**config.mk**
```make
export PLATFORM = asap7
export DESIGN_NAME = ads1115_ctrl
export DESIGN_NICKNAME = d
export VERILOG_FILES = /design/src/rtl/ads1115_ctrl.sv
export SDC_FILE = /design/constraint.sdc
export NUM_CORES = 1
export LEC_CHECK = 0
export BUFFER_PORTS_ARGS = -buffer_cell BUFx2_ASAP7_75t_R
export CORE_MARGIN = 1.2
export CORE_UTILIZATION = 30
export CORNER = TC
export DETAILED_ROUTE_END_ITERATION = 6
export PLACE_DENSITY = 0.5
export SLEW_MARGIN = 20
export SYNTH_ARGS = -nofsm -noshare
export SYNTH_HDL_FRONTEND = slang
export SYNTH_SLANG_ARGS = --single-unit
```
**constraint.sdc**
```tcl
# times in ps, capacitances in fF
create_clock -name clk_in -period 380 [get_ports clk_in]
set_input_delay 76 -clock clk_in [delete_from_list [all_inputs] [get_ports clk_in]]
set_output_delay 76 -clock clk_in [all_outputs]
set_load 3 [all_outputs]
```
**src/rtl/ads1115_ctrl.sv**
```systemverilog
// ADS1115 single-shot sequencer: config write, conversion wait, pointer write, 2-byte read.
// Drives the user-side handshake of the I2C master and reports NACK/timeout failures.
module ads1115_ctrl #(
    parameter int unsigned CLK_IN_FREQ_MHZ = 10,
    parameter logic [6:0]  DEV_ADDR        = 7'h48,
    parameter logic [15:0] CONFIG_WORD     = 16'h8583,
    parameter int unsigned CONV_WAIT_US    = 9000,
    parameter int unsigned TIMEOUT_CYCLES  = 100000
) (
    input  logic        clk_in,
    input  logic        n_rst,
    input  logic        start_in,
    output logic        busy_out,
    output logic [15:0] sample_out,
    output logic        sample_valid_out,
    output logic        error_out,
    output logic        i2c_enable_out,
    output logic        i2c_rd_wr_out,
    output logic        i2c_continuous_out,
    output logic [6:0]  i2c_address_out,
    output logic [5:0]  i2c_data_bytes_out,
    output logic [7:0]  i2c_wr_data_out,
    input  logic        i2c_ready_in,
    input  logic        i2c_wr_valid_in,
    input  logic        i2c_rd_valid_in,
    input  logic [7:0]  i2c_rd_data_in
);

    localparam int unsigned WAIT_CYCLES = CONV_WAIT_US * CLK_IN_FREQ_MHZ;
    localparam int unsigned WAIT_W = (WAIT_CYCLES > 1) ? $clog2(WAIT_CYCLES) : 1;
    localparam int unsigned TO_W   = (TIMEOUT_CYCLES > 1) ? $clog2(TIMEOUT_CYCLES) : 1;
    localparam logic [WAIT_W-1:0] WAIT_LAST = WAIT_W'(WAIT_CYCLES - 1);
    localparam logic [TO_W-1:0]   TO_LAST   = TO_W'(TIMEOUT_CYCLES - 1);

    typedef enum logic [2:0] {
        StIdle, StCfg, StConvWait, StPtr, StRd, StDone, StError
    } state_e;

    typedef enum logic [1:0] {PhReq, PhAccept, PhRun} phase_e;

    state_e            r_state, w_state_next, w_after;
    phase_e            r_phase, w_phase_next;
    logic [1:0]        r_idx, w_idx_next;
    logic [TO_W-1:0]   r_wd, w_wd_next;
    logic [WAIT_W-1:0] r_wait, w_wait_next;
    logic [15:0]       r_rd_data, w_rd_data_next;
    logic [15:0]       r_sample, w_sample_next;
    logic              r_busy, w_busy_next;
    logic              r_enable, w_enable_next;
    logic [1:0]        w_nbytes;
    logic [7:0]        w_wr_byte;
    logic              w_valid;

    assign w_valid = (r_state == StRd) ? i2c_rd_valid_in : i2c_wr_valid_in;
    assign w_after = (r_state == StCfg) ? StConvWait : ((r_state == StPtr) ? StRd : StDone);

    always_comb begin
        w_nbytes  = 2'd0;
        w_wr_byte = 8'h00;
        case (r_state)
            StCfg: begin
                w_nbytes = 2'd3;
                case (r_idx)
                    2'd0:    w_wr_byte = 8'h01;
                    2'd1:    w_wr_byte = CONFIG_WORD[15:8];
                    2'd2:    w_wr_byte = CONFIG_WORD[7:0];
                    default: w_wr_byte = 8'h00;
                endcase
            end
            StPtr:   w_nbytes = 2'd1;
            StRd:    w_nbytes = 2'd2;
            default: w_nbytes = 2'd0;
        endcase
    end

    always_comb begin
        w_state_next   = r_state;
        w_phase_next   = r_phase;
        w_idx_next     = r_idx;
        w_wd_next      = r_wd;
        w_wait_next    = r_wait;
        w_rd_data_next = r_rd_data;
        w_sample_next  = r_sample;
        w_busy_next    = r_busy;
        w_enable_next  = 1'b0;
        case (r_state)
            StIdle: begin
                if (start_in) begin
                    w_state_next = StCfg;
                    w_phase_next = PhReq;
                    w_wd_next    = '0;
                    w_busy_next  = 1'b1;
                end
            end
            StConvWait: begin
                if (r_wait == WAIT_LAST) begin
                    w_state_next = StPtr;
                    w_phase_next = PhReq;
                    w_wd_next    = '0;
                    w_wait_next  = '0;
                end else begin
                    w_wait_next = r_wait + 1'b1;
                end
            end
            StCfg, StPtr, StRd: begin
                w_wd_next = r_wd + 1'b1;
                // Index saturates at the byte count so extra pulses are ignored.
                if (r_phase != PhReq && w_valid && r_idx != w_nbytes) begin
                    w_idx_next = r_idx + 2'd1;
                    if (r_state == StRd) begin
                        if (r_idx == 2'd0) w_rd_data_next[15:8] = i2c_rd_data_in;
                        else               w_rd_data_next[7:0]  = i2c_rd_data_in;
                    end
                end
                case (r_phase)
                    PhReq: begin
                        if (i2c_ready_in) begin
                            w_enable_next = 1'b1;
                            w_phase_next  = PhAccept;
                            w_wd_next     = '0;
                            w_idx_next    = '0;
                        end
                    end
                    PhAccept: begin
                        if (!i2c_ready_in) begin
                            w_phase_next = PhRun;
                            w_wd_next    = '0;
                        end
                    end
                    default: begin
                        if (i2c_ready_in) begin
                            w_phase_next = PhReq;
                            w_wd_next    = '0;
                            if (w_idx_next == w_nbytes) begin
                                w_state_next = w_after;
                                w_wait_next  = '0;
                                if (r_state == StRd) w_sample_next = w_rd_data_next;
                            end else begin
                                w_state_next = StError;
                            end
                        end
                    end
                endcase
                if (w_phase_next == r_phase && r_wd == TO_LAST) begin
                    w_state_next = StError;
                end
            end
            StDone, StError: begin
                w_state_next = StIdle;
                w_busy_next  = 1'b0;
            end
            default: begin
                w_state_next = StIdle;
                w_busy_next  = 1'b0;
            end
        endcase
    end

    always_ff @(posedge clk_in) begin
        if (!n_rst) begin
            r_state   <= StIdle;
            r_phase   <= PhReq;
            r_idx     <= '0;
            r_wd      <= '0;
            r_wait    <= '0;
            r_rd_data <= '0;
            r_sample  <= '0;
            r_busy    <= 1'b0;
            r_enable  <= 1'b0;
        end else begin
            r_state   <= w_state_next;
            r_phase   <= w_phase_next;
            r_idx     <= w_idx_next;
            r_wd      <= w_wd_next;
            r_wait    <= w_wait_next;
            r_rd_data <= w_rd_data_next;
            r_sample  <= w_sample_next;
            r_busy    <= w_busy_next;
            r_enable  <= w_enable_next;
        end
    end

    assign busy_out           = r_busy;
    assign sample_out         = r_sample;
    assign sample_valid_out   = (r_state == StDone);
    assign error_out          = (r_state == StError);
    assign i2c_enable_out     = r_enable;
    assign i2c_rd_wr_out      = (r_state == StRd);
    assign i2c_continuous_out = 1'b1;
    assign i2c_address_out    = DEV_ADDR;
    assign i2c_data_bytes_out = {4'd0, w_nbytes};
    assign i2c_wr_data_out    = w_wr_byte;

endmodule

```
==> flow_summary.ini, run 1 <==
[critical_path]
required_ps = 433
critical-path-slowest-cell = AO33x2
slowest_delay_ps = 74
cp.arrival_ps = 421
start_kind = flip-flop
worst-path-buf-inv = 1
path_cells = BUFx3 -> XOR2x2 -> NAND3x1 -> OA211x2 -> AO22x1 -> AO33x2 -> NAND2x1 -> OA211x2
cp_top_family = compound AO/OA/AOI/OAI gates
cp-end-kind = flip-flop
timing.critical_path.mode_cell = OA211x2
cp_max_fo = 17
path_depth = 8
crit_type = reg -> reg
reg2regPathDepth = 8

[power]
leakage_nw = 65.3
power.density_nw_per_um2 = 11200
power_uw = 753
ir_worst_vdd_mv = 2.39

[clock_tree]
cts_sinks = 75
htreeDepth = 3
cts_root_buffer = BUFx4
clk_latency_ps = 65
path_clk_slew_ps = 27
cts_buffers = 9
cts_buffer_depth = 2
cts_tree = done
hold_buffers = 0

[floorplan]
die_w_um = 16.4
initial_core_util_pct = 30.7
die_h_um = 16.4
dieArea_sq_um = 270
num_io_pins = 57
coreArea_sq_um = 192
rows = 51

[global_route]
grt_pass1_wl_um = 1870
overflow = 0
track_usage_pct = 5.32
grt_pass1_vias = 3984
grt_max_degree = 33

[run_status]
outcome = finished clean

[synthesis]
synth_cell_type_count = 35
ys.flop_type = DFFHQNx1
syn_avg_cell_area_sq_um = 0.121
synth.cell_area_sq_um = 58.9
ys_seq_area_share_pct = 37.1
synthArstFlopShare_pct = 0
netlist_instances = 488
ys_ff_latch = 75
yosysWarnings = 1

[sta]
rsz0062_at_grt = no
setup_viol = 0
hold_slack_ps = 37.6
fin_ws_ps = 11.8
post-route-min-period_ps = 368
fin_setup_tns_ps = 0
fin_worst_skew_ps = 4.23
tightest_slew_ps = 132
period_share_pct = 96.9
drv_slew = 0
hold_viol = 0
slew_headroom_pct = 58.6
max_freq_mhz = 2720

[min_path]
hold_class = in -> reg
holdPathStages = 2

[placement]
place_hpwl_um = 821
preCtsSetupSlack_ps = 13.0
gp_congestion = 0.546
io_buffer_count = 40
placed_area_sq_um = 64.2

[final_layout]
nFillCells = 979
area_growth_pct = 13.7
layout-drive-gt1-share_pct = 33.6
diodes = 0
nets = 551
multi_input_area_sq_um = 31.2
area.sequential_sq_um = 21.9
design_area_sq_um = 67.0

[routing]
drc = 0
routed_via_density = 6.53
drt-m2-wl_um = 498
ant_nets = 0
drt-wirelength-per-cell_um = 1.79
m3WireLength_um = 525
drt-pass1-iter-count = 4
drt_wl_total_um = 1150
drt_iter0_markers = 131
num_vias = 4206
m4_length_um = 90

[flow_run]
maxCapViolations = 0
[report_power, final]
part	switching (mW)	internal, mW	total (mW)
logic	0.171	0.120	0.291
clock network	0.0945	0.112	0.207
registers	0.00742	0.248	0.255
total	0.273	0.480	0.753
[registers in the layout, indices dropped and copies added, names as in the netlist]
signal          flops
r_wait             17
r_wd               17
r_rd_data          16
sample_out         16
r_state             3
r_idx               2
r_phase             2
busy_out            1
i2c_enable_out      1
[cells by family (layout without fill, tap and decap cells)]
kind of cell	after synthesis	in the layout	synth area share, %
and+or+nand+nor	189	189	29.4
AOI/OAI and AO/OA	122	122	21.9
buffers and inverters	94	134	9.77
DFF	75	75	37.1
xor gates and xnor gates	6	6	1.63
other	2	16	0.148
[synthesized netlist by cell type (2+ instances only)]
cell,number,area [sq um]
XOR2x2,4,0.642
NAND2x1,34,2.97
AOI21x1,18,2.10
OA211x2,23,2.68
AO32x1,3,0.350
BUFx6f,3,0.437
OR5x1,6,0.700
AND2x2,35,3.06
AND4x1,10,1.02
OAI21x1,13,1.52
BUFx3,5,0.437
DFFHQNx1,75,21.9
OR3x1,21,1.84
OA21x2,23,2.35
AO21x1,38,3.32
AND3x1,25,2.19
BUFx2,35,2.55
NOR2x1,31,2.71
OR4x1,15,1.53
XNOR2x2,2,0.321
NAND3x1,2,0.321
INVx1,49,2.14
OR2x2,6,0.525
[cell usage in the layout, fill, tap and decap left out, drive strengths merged]
cell type | synthesis | layout
BUF | 44 | 80
DFFHQN | 75 | 75
OR4 | 15 | 15
AOI211 | 1 | 1
OR5 | 6 | 6
AO21 | 38 | 38
NOR2 | 31 | 31
OA211 | 23 | 23
AO32 | 3 | 3
NAND2 | 34 | 34
AND2 | 35 | 35
XOR2 | 4 | 4
AO22 | 1 | 1
XNOR2 | 2 | 2
AND3 | 26 | 26
NAND3 | 2 | 2
OAI21 | 13 | 13
TIELO | 1 | 13
OA21 | 23 | 23
INV | 50 | 53
AOI22 | 1 | 1
OR3 | 22 | 22
AND5 | 1 | 1
OR2 | 6 | 6
AND4 | 10 | 10
CKINVDC | 0 | 1
AOI21 | 18 | 18
AO33 | 1 | 1
NOR3 | 1 | 1
TIEHI | 1 | 3
[through the flow]
stage | cells | util (%)
6_report | 644 | 34.9
5_1_grt | 644 | 34.9
4_1_cts | 644 | 34.9
3_5_place_dp | 626 | 33.5
3_3_place_gp | 626 | 33.5
2_1_floorplan | 502 | -
[layer usage]
metal	share of wire [%]	global-route usage [%]
M3	46	10.1
M7	0	0
M6	0	0
M2	43	12.3
M4	7.8	1.65
M5	3.4	1.96
[path summary, 6_finish.rpt]
| path | startpoint | to | slack (ps) |
|---|---|---|---|
| max | r_state[0] | r_wait[10] | 12 |
| max reg2reg | r_state[0] | r_wait[10] | 12 |
| min | i2c_ready_in | i2c_enable_out | 38 |
| min reg2reg | r_wd[11] | r_wd[11] | 67 |
[repair_timing]
item                                    4_1_cts  5_1_grt
setup buffers                                 2        0
hold endpoints to repair                      0        0
resized for setup                             0        1
endpoints found under the setup margin        1        3
[cell type report]
type | instances | share of cell area [%]
inverter | 50 | 3.31
clock buffer | 12 | 2.98
clock inverter | 4 | 0.892
tap | 102 | 4.44
tie | 16 | 1.04
multi-input combinational | 317 | 46.6
timing repair buffer | 68 | 8.09
sequential | 75 | 32.6
No activity file was read; power rests on OpenSTA's default activity.
==> run 2, diff against run 1 <==
ABC_AREA = 1   (was unset)
PLACE_DENSITY = 0.49   (was 0.5)
clock period = 430 ps   (was 380 ps; I/O delays follow)
==> run 2 against run 1 <==
Compared with the run above: first-iteration DRC count is 61% lower; maximum frequency is 9.1% lower; register-to-register slack better by 13 ps; largest power group unchanged.
==> flow_summary.ini, run 2 <==
[critical_path]
start_kind = flip-flop
required_ps = 481
slowest_delay_ps = 84
cp_max_fo = 16
path_cells = INVx3 -> NAND2x2 -> AOI21x1 -> NOR2x2 -> OAI21x1 -> NAND2x1 -> NOR2x2 -> NAND2x2 -> NAND2x1 -> OA21x2 -> OAI21x1 -> NOR2x1
cp.arrival_ps = 456
r2r_setup_slack_ps = 25
crit_type = reg -> reg
regToRegStartpoint = r_state[0]
cp-end-kind = flip-flop
reg2regPathDepth = 12
critical-path-slowest-cell = DFFHQNx1
r2r-end = sample_out[3]

[global_route]
overflow = 0
track_usage_pct = 5.21
grt_pass1_vias = 4407
grt_max_degree = 41
grt_pass1_wl_um = 2090

[floorplan]
die_w_um = 17.4
num_io_pins = 57
coreArea_sq_um = 222
die_h_um = 17.4
rows = 55
dieArea_sq_um = 304
initial_core_util_pct = 30.6

[clock_tree]
cts_tree = done
path_clk_slew_ps = 28
cts_root_buffer = BUFx4
hold_buffers = 0
postCtsSetupBuffers = 0
clk_latency_ps = 66
cts_buffer_depth = 2
cts_resized = 0
htreeDepth = 3
cts_sinks = 75
cts_buffers = 9

[synthesis]
yosysWarnings = 1
ys.flop_type = DFFHQNx1
synth.cell_area_sq_um = 67.9
synth_commonest_cells = INVx1 (84), DFFHQNx1 (75), NOR2x1 (54), AND2x2 (49), NAND2x1 (49)
synth_top_cell_area_share_pct = 32.2
synth_cell_type_count = 30
synth.most_common_cell = INVx1
ys_seq_area_share_pct = 32.2
netlist_instances = 573
ys_ff_latch = 75
synthDominantAreaCellType = DFFHQNx1
synthArstFlopShare_pct = 0
syn_avg_cell_area_sq_um = 0.118
synth.area.top_cells = DFFHQNx1 (32%), OAI21x1 (7.7%), NOR2x1 (7.0%), AND2x2 (6.3%), NAND2x1 (6.3%)

[placement]
preCtsSetupSlack_ps = 27.1
io_buffer_count = 40
place_hpwl_um = 953
gp_congestion = 0.518

[routing]
m3WireLength_um = 595
drt-pass1-iter-count = 4
ant_nets = 0
drt_iter0_markers = 51
m4_length_um = 59
drt_wl_total_um = 1260
top_layer = M6
num_vias = 4514
drt-wirelength-per-cell_um = 1.74
routed_via_density = 6.23
drc = 0
drt-m2-wl_um = 562

[flow_run]
maxCapViolations = 0

[power]
ir_worst_vdd_mv = 3.59
leakage_nw = 66.0
power.density_nw_per_um2 = 10900

[sta]
fin_worst_skew_ps = 5.55
setup_viol = 0
slew_headroom_pct = 56.2
max_freq_mhz = 2470
period_share_pct = 94.2
hold_viol = 0
fin_ws_ps = 24.9
tightest_slew_ps = 140
drv_slew = 0
rsz0062_at_grt = no
fin_setup_tns_ps = 0
post-route-min-period_ps = 405

[run_status]
outcome = finished clean

[min_path]
hold_class = in -> reg
hp-start = start_in
hold-path-endpoint = busy_out
holdPathStages = 3

[final_layout]
area_growth_pct = 10.0
final_cell_mix = INVx1 (84), DFFHQNx1 (75), NOR2x1 (54)
nets = 624
final_common_cell = INVx1
post-route-util_pct = 33.6
layout-drive-gt1-share_pct = 25.9
reg.largest.list = r_wait (17), r_wd (17)
nFillCells = 1104
diodes = 0
-- run 2: cell types whose count changed after synthesis, moves of 7 or more --
| cell | before | now |
|---|---|---|
| AOI21x1 | 18 | 35 |
| AO21x1 | 38 | 16 |
| OR4x1 | 15 | 1 |
| OAI21x1 | 13 | 45 |
| AND2x2 | 35 | 49 |
| NAND3x1 | 2 | 23 |
| NOR2x1 | 31 | 54 |
| INVx1 | 49 | 84 |
| AND3x1 | 25 | 32 |
| NAND2x1 | 34 | 49 |
| OA211x2 | 23 | 1 |
| OR3x1 | 21 | 6 |
-- run 2: kinds of logic after synthesis --
kind of cell / Yosys count / share of synthesized area, %
flops: 75 / 32.2
xor+xnor: 6 / 1.42
compound gates: 131 / 22.0
other cells: 2 / 0.129
buf+inv: 127 / 10.8
simple gates: 232 / 33.5
-- run 2: how the worst max path moves through the flow --
stage,startpoint,endpoint,cells past startpoint,slack (ps)
after floorplan,r_state[0],sample_out[6],14,52
after global placement,r_state[0],sample_out[10],12,29
after detailed placement,r_state[0],sample_out[3],12,27
after CTS,r_state[0],sample_out[3],12,25
after global routing,r_state[0],sample_out[5],12,7
final,r_state[0],sample_out[3],12,25
-- run 2: critical path, delay by kind of cell, from the launching register on --
family / cells / cell delay [ps]
AND/OR/NAND/NOR: 7 / 159
AO/OA/AOI/OAI: 4 / 111
flip-flops: 1 / 84
buffers and inverters: 1 / 27
-- run 2: cell type report --
cell class	instances	area, sq um	share of cell area (%)
clock buffers	11	1.56	2.09
flip-flops and latches	75	21.9	29.3
multi-input cells	369	38.6	51.7
inverters	86	3.82	5.11
clock inverters	5	0.685	0.917
tie cells	16	0.700	0.937
well taps	110	3.21	4.29
repair buffers	53	4.23	5.66
-- run 2: power by group --
group	switching, mW	internal (mW)	leakage, nW
Combinational	0.286	0.125	46.9
Sequential	0.0175	0.224	16.4
Clock	0.0844	0.0772	2.67
Total	0.388	0.426	66.0
-- run 2: routing by layer --
layer | vias up | GRT usage, %
M6 | 0 | 0
M5 | 3 | 1.79
M7 | - | 0
M3 | 146 | 10.1
M4 | 48 | 1.42
M2 | 2443 | 12.1
M1 | 1874 | -
-- run 2: metrics by stage --
step	power [mW]	instance area [sq um]	hold slack, ps	cells
4_1_cts	0.821	74.7	55.3	725
3_3_place_gp	0.664	72.4	58.2	709
6_report	0.813	74.7	56.9	725
5_1_grt	0.846	74.7	54.9	725
2_1_floorplan	0.608	68.5	56.1	587
3_5_place_dp	0.664	72.4	58.4	709
==> run 3, diff against run 2 <==
BUFFER_PORTS_ARGS = unset   (was -buffer_cell BUFx2_ASAP7_75t_R)
CAP_MARGIN = 20   (was unset)
CORE_MARGIN = unset   (was 1.2)
DONT_BUFFER_PORTS = 1   (was unset)
PLACE_DENSITY = 0.47   (was 0.49)
==> run 3 against run 2 <==
Compared with the run above: clock-buffer cell count up 1; global-route usage grew 0.20 points; hold slack got worse by 31 ps; non-clock buffer count decreased by 40; clock skew down 0.50 ps; register-to-register slack got worse by 6 ps; cell count is 5.5% lower; first-iteration DRC count increased by 14%; setup slack got worse by 6.3 ps; sequential power hardly changed; critical endpoint is now sample_out[4].
==> flow_summary.ini, run 3 (same netlist as run 2, synthesis figures left out) <==
[power]
seq_power_share_pct = 30.3
power.switching_uw = 379
p_comb_share_pct = 50.2
leakage_nw = 61.4
p_sw_share_pct = 47.8
pwr-share-clk_pct = 19.5
power.density_nw_per_um2 = 11100
p_int_uw = 414
power_uw = 793
ir_worst_vdd_mv = 4.07

[sta]
hold_slack_ps = 25.6
max_freq_mhz = 2430
hold_viol = 0
rsz0062_at_grt = no
period_share_pct = 95.7
post-route-min-period_ps = 411
fin_setup_tns_ps = 0
tightest_slew_ps = 101
fin_ws_ps = 18.5
setup_viol = 0
drv_slew = 0
slew_headroom_pct = 68.6
fin_worst_skew_ps = 5.05

[placement]
preCtsSetupSlack_ps = 32.3
io_buffer_count = 0
place_hpwl_um = 919
dpl.cell_count = 669
placed_area_sq_um = 69.5
gp_congestion = 0.528

[clock_tree]
hold_buffers = 0
cts_root_buffer = BUFx4
cts_sinks = 75
cts_resized = 0
htreeDepth = 3
path_clk_slew_ps = 27
postCtsSetupBuffers = 0
clk_latency_ps = 66
cts_tree = done
cts_buffers = 9
cts_buffer_depth = 2

[flow_run]
maxCapViolations = 0

[floorplan]
dieArea_sq_um = 290
die_h_um = 17.0
die_w_um = 17.0
coreArea_sq_um = 223
num_io_pins = 57
initial_core_util_pct = 30.5
rows = 55

[critical_path]
crit_type = reg -> reg
critical-path-slowest-cell = DFFHQNx1
required_ps = 481
cp-startpoint = r_state[0]
cp.arrival_ps = 463
path_cells = NAND3x1 -> NAND2x1 -> AND3x1 -> NAND2x1 -> AO21x1 -> INVx1 -> AOI21x1 -> NAND3x1 -> BUFx6f -> AND2x2 -> NOR2x1
cp_top_family = simple AND/OR/NAND/NOR gates
cp-end-kind = flip-flop
worst-path-buf-inv = 2
slowest_delay_ps = 84
regToRegStartpoint = r_state[0]
cp_max_fo = 32
start_kind = flip-flop
r2r_setup_slack_ps = 19

[run_status]
outcome = finished clean

[routing]
m3WireLength_um = 546
drt-m2-wl_um = 565
routed_via_density = 6.29
drt-wirelength-per-cell_um = 1.80
drc = 0
num_vias = 4307
top_layer = M5
drt_iter0_markers = 58
drt-pass1-iter-count = 2
drt_wl_total_um = 1230
ant_nets = 0
m4_length_um = 77

[global_route]
grt_pass1_vias = 4184
overflow = 0
grt_max_degree = 43
track_usage_pct = 5.41
grt_pass1_wl_um = 2000

[final_layout]
reg.largest.list = r_wait (17), r_wd (17)
nets = 584
layout-drive-gt1-share_pct = 20.7
final_cell_mix = INVx1 (84), DFFHQNx1 (75), NOR2x1 (54)
final_cells = 685
diodes = 0
area_growth_pct = 5.16
post-route-util_pct = 32.0
design_area_sq_um = 71.4
final_common_cell = INVx1

[min_path]
hold_class = in -> reg
hp-start = n_rst
[run 3: power by group through the flow]
stage	clock, mW	combinational, mW	sequential [mW]
2_1_floorplan	0	0.369	0.239
3_3_place_gp	0	0.402	0.249
3_5_place_dp	0	0.401	0.249
4_1_cts	0.158	0.402	0.240
5_1_grt	0.166	0.420	0.241
6_report	0.155	0.398	0.240
[run 3: worst paths after layout]
check | to | cells after the start
max | sample_out[4] | 11
min | r_wd[16] | 2
max reg2reg | sample_out[4] | 11
min reg2reg | r_wd[3] | 1
[run 3: worst register-to-register path, stage delays in order, from the launching register on]
cell and delay (ps):
DFFHQNx1 84, NAND3x1 62, NAND2x1 25, AND3x1 38, NAND2x1 19, AO21x1 26
INVx1 13, AOI21x1 20, NAND3x1 15, BUFx6f 28, AND2x2 56, NOR2x1 11
[run 3: final cells by class]
type,instances,area [sq um]
well taps,110,3.21
flip-flops and latches,75,21.9
tie cells,16,0.700
repair buffers,13,1.25
clock inverters,4,0.365
fillers,1061,152
multi-input cells,369,38.6
clock buffers,12,1.55
inverters,86,3.82
[run 3: per-layer routing]
metal  up-vias  global-route usage (%)
M7           -                       0
M2        2324                    12.8
M5           0                    1.89
M4          43                    1.89
M1        1794                       -
M3         146                    10.0
M6           0                       0
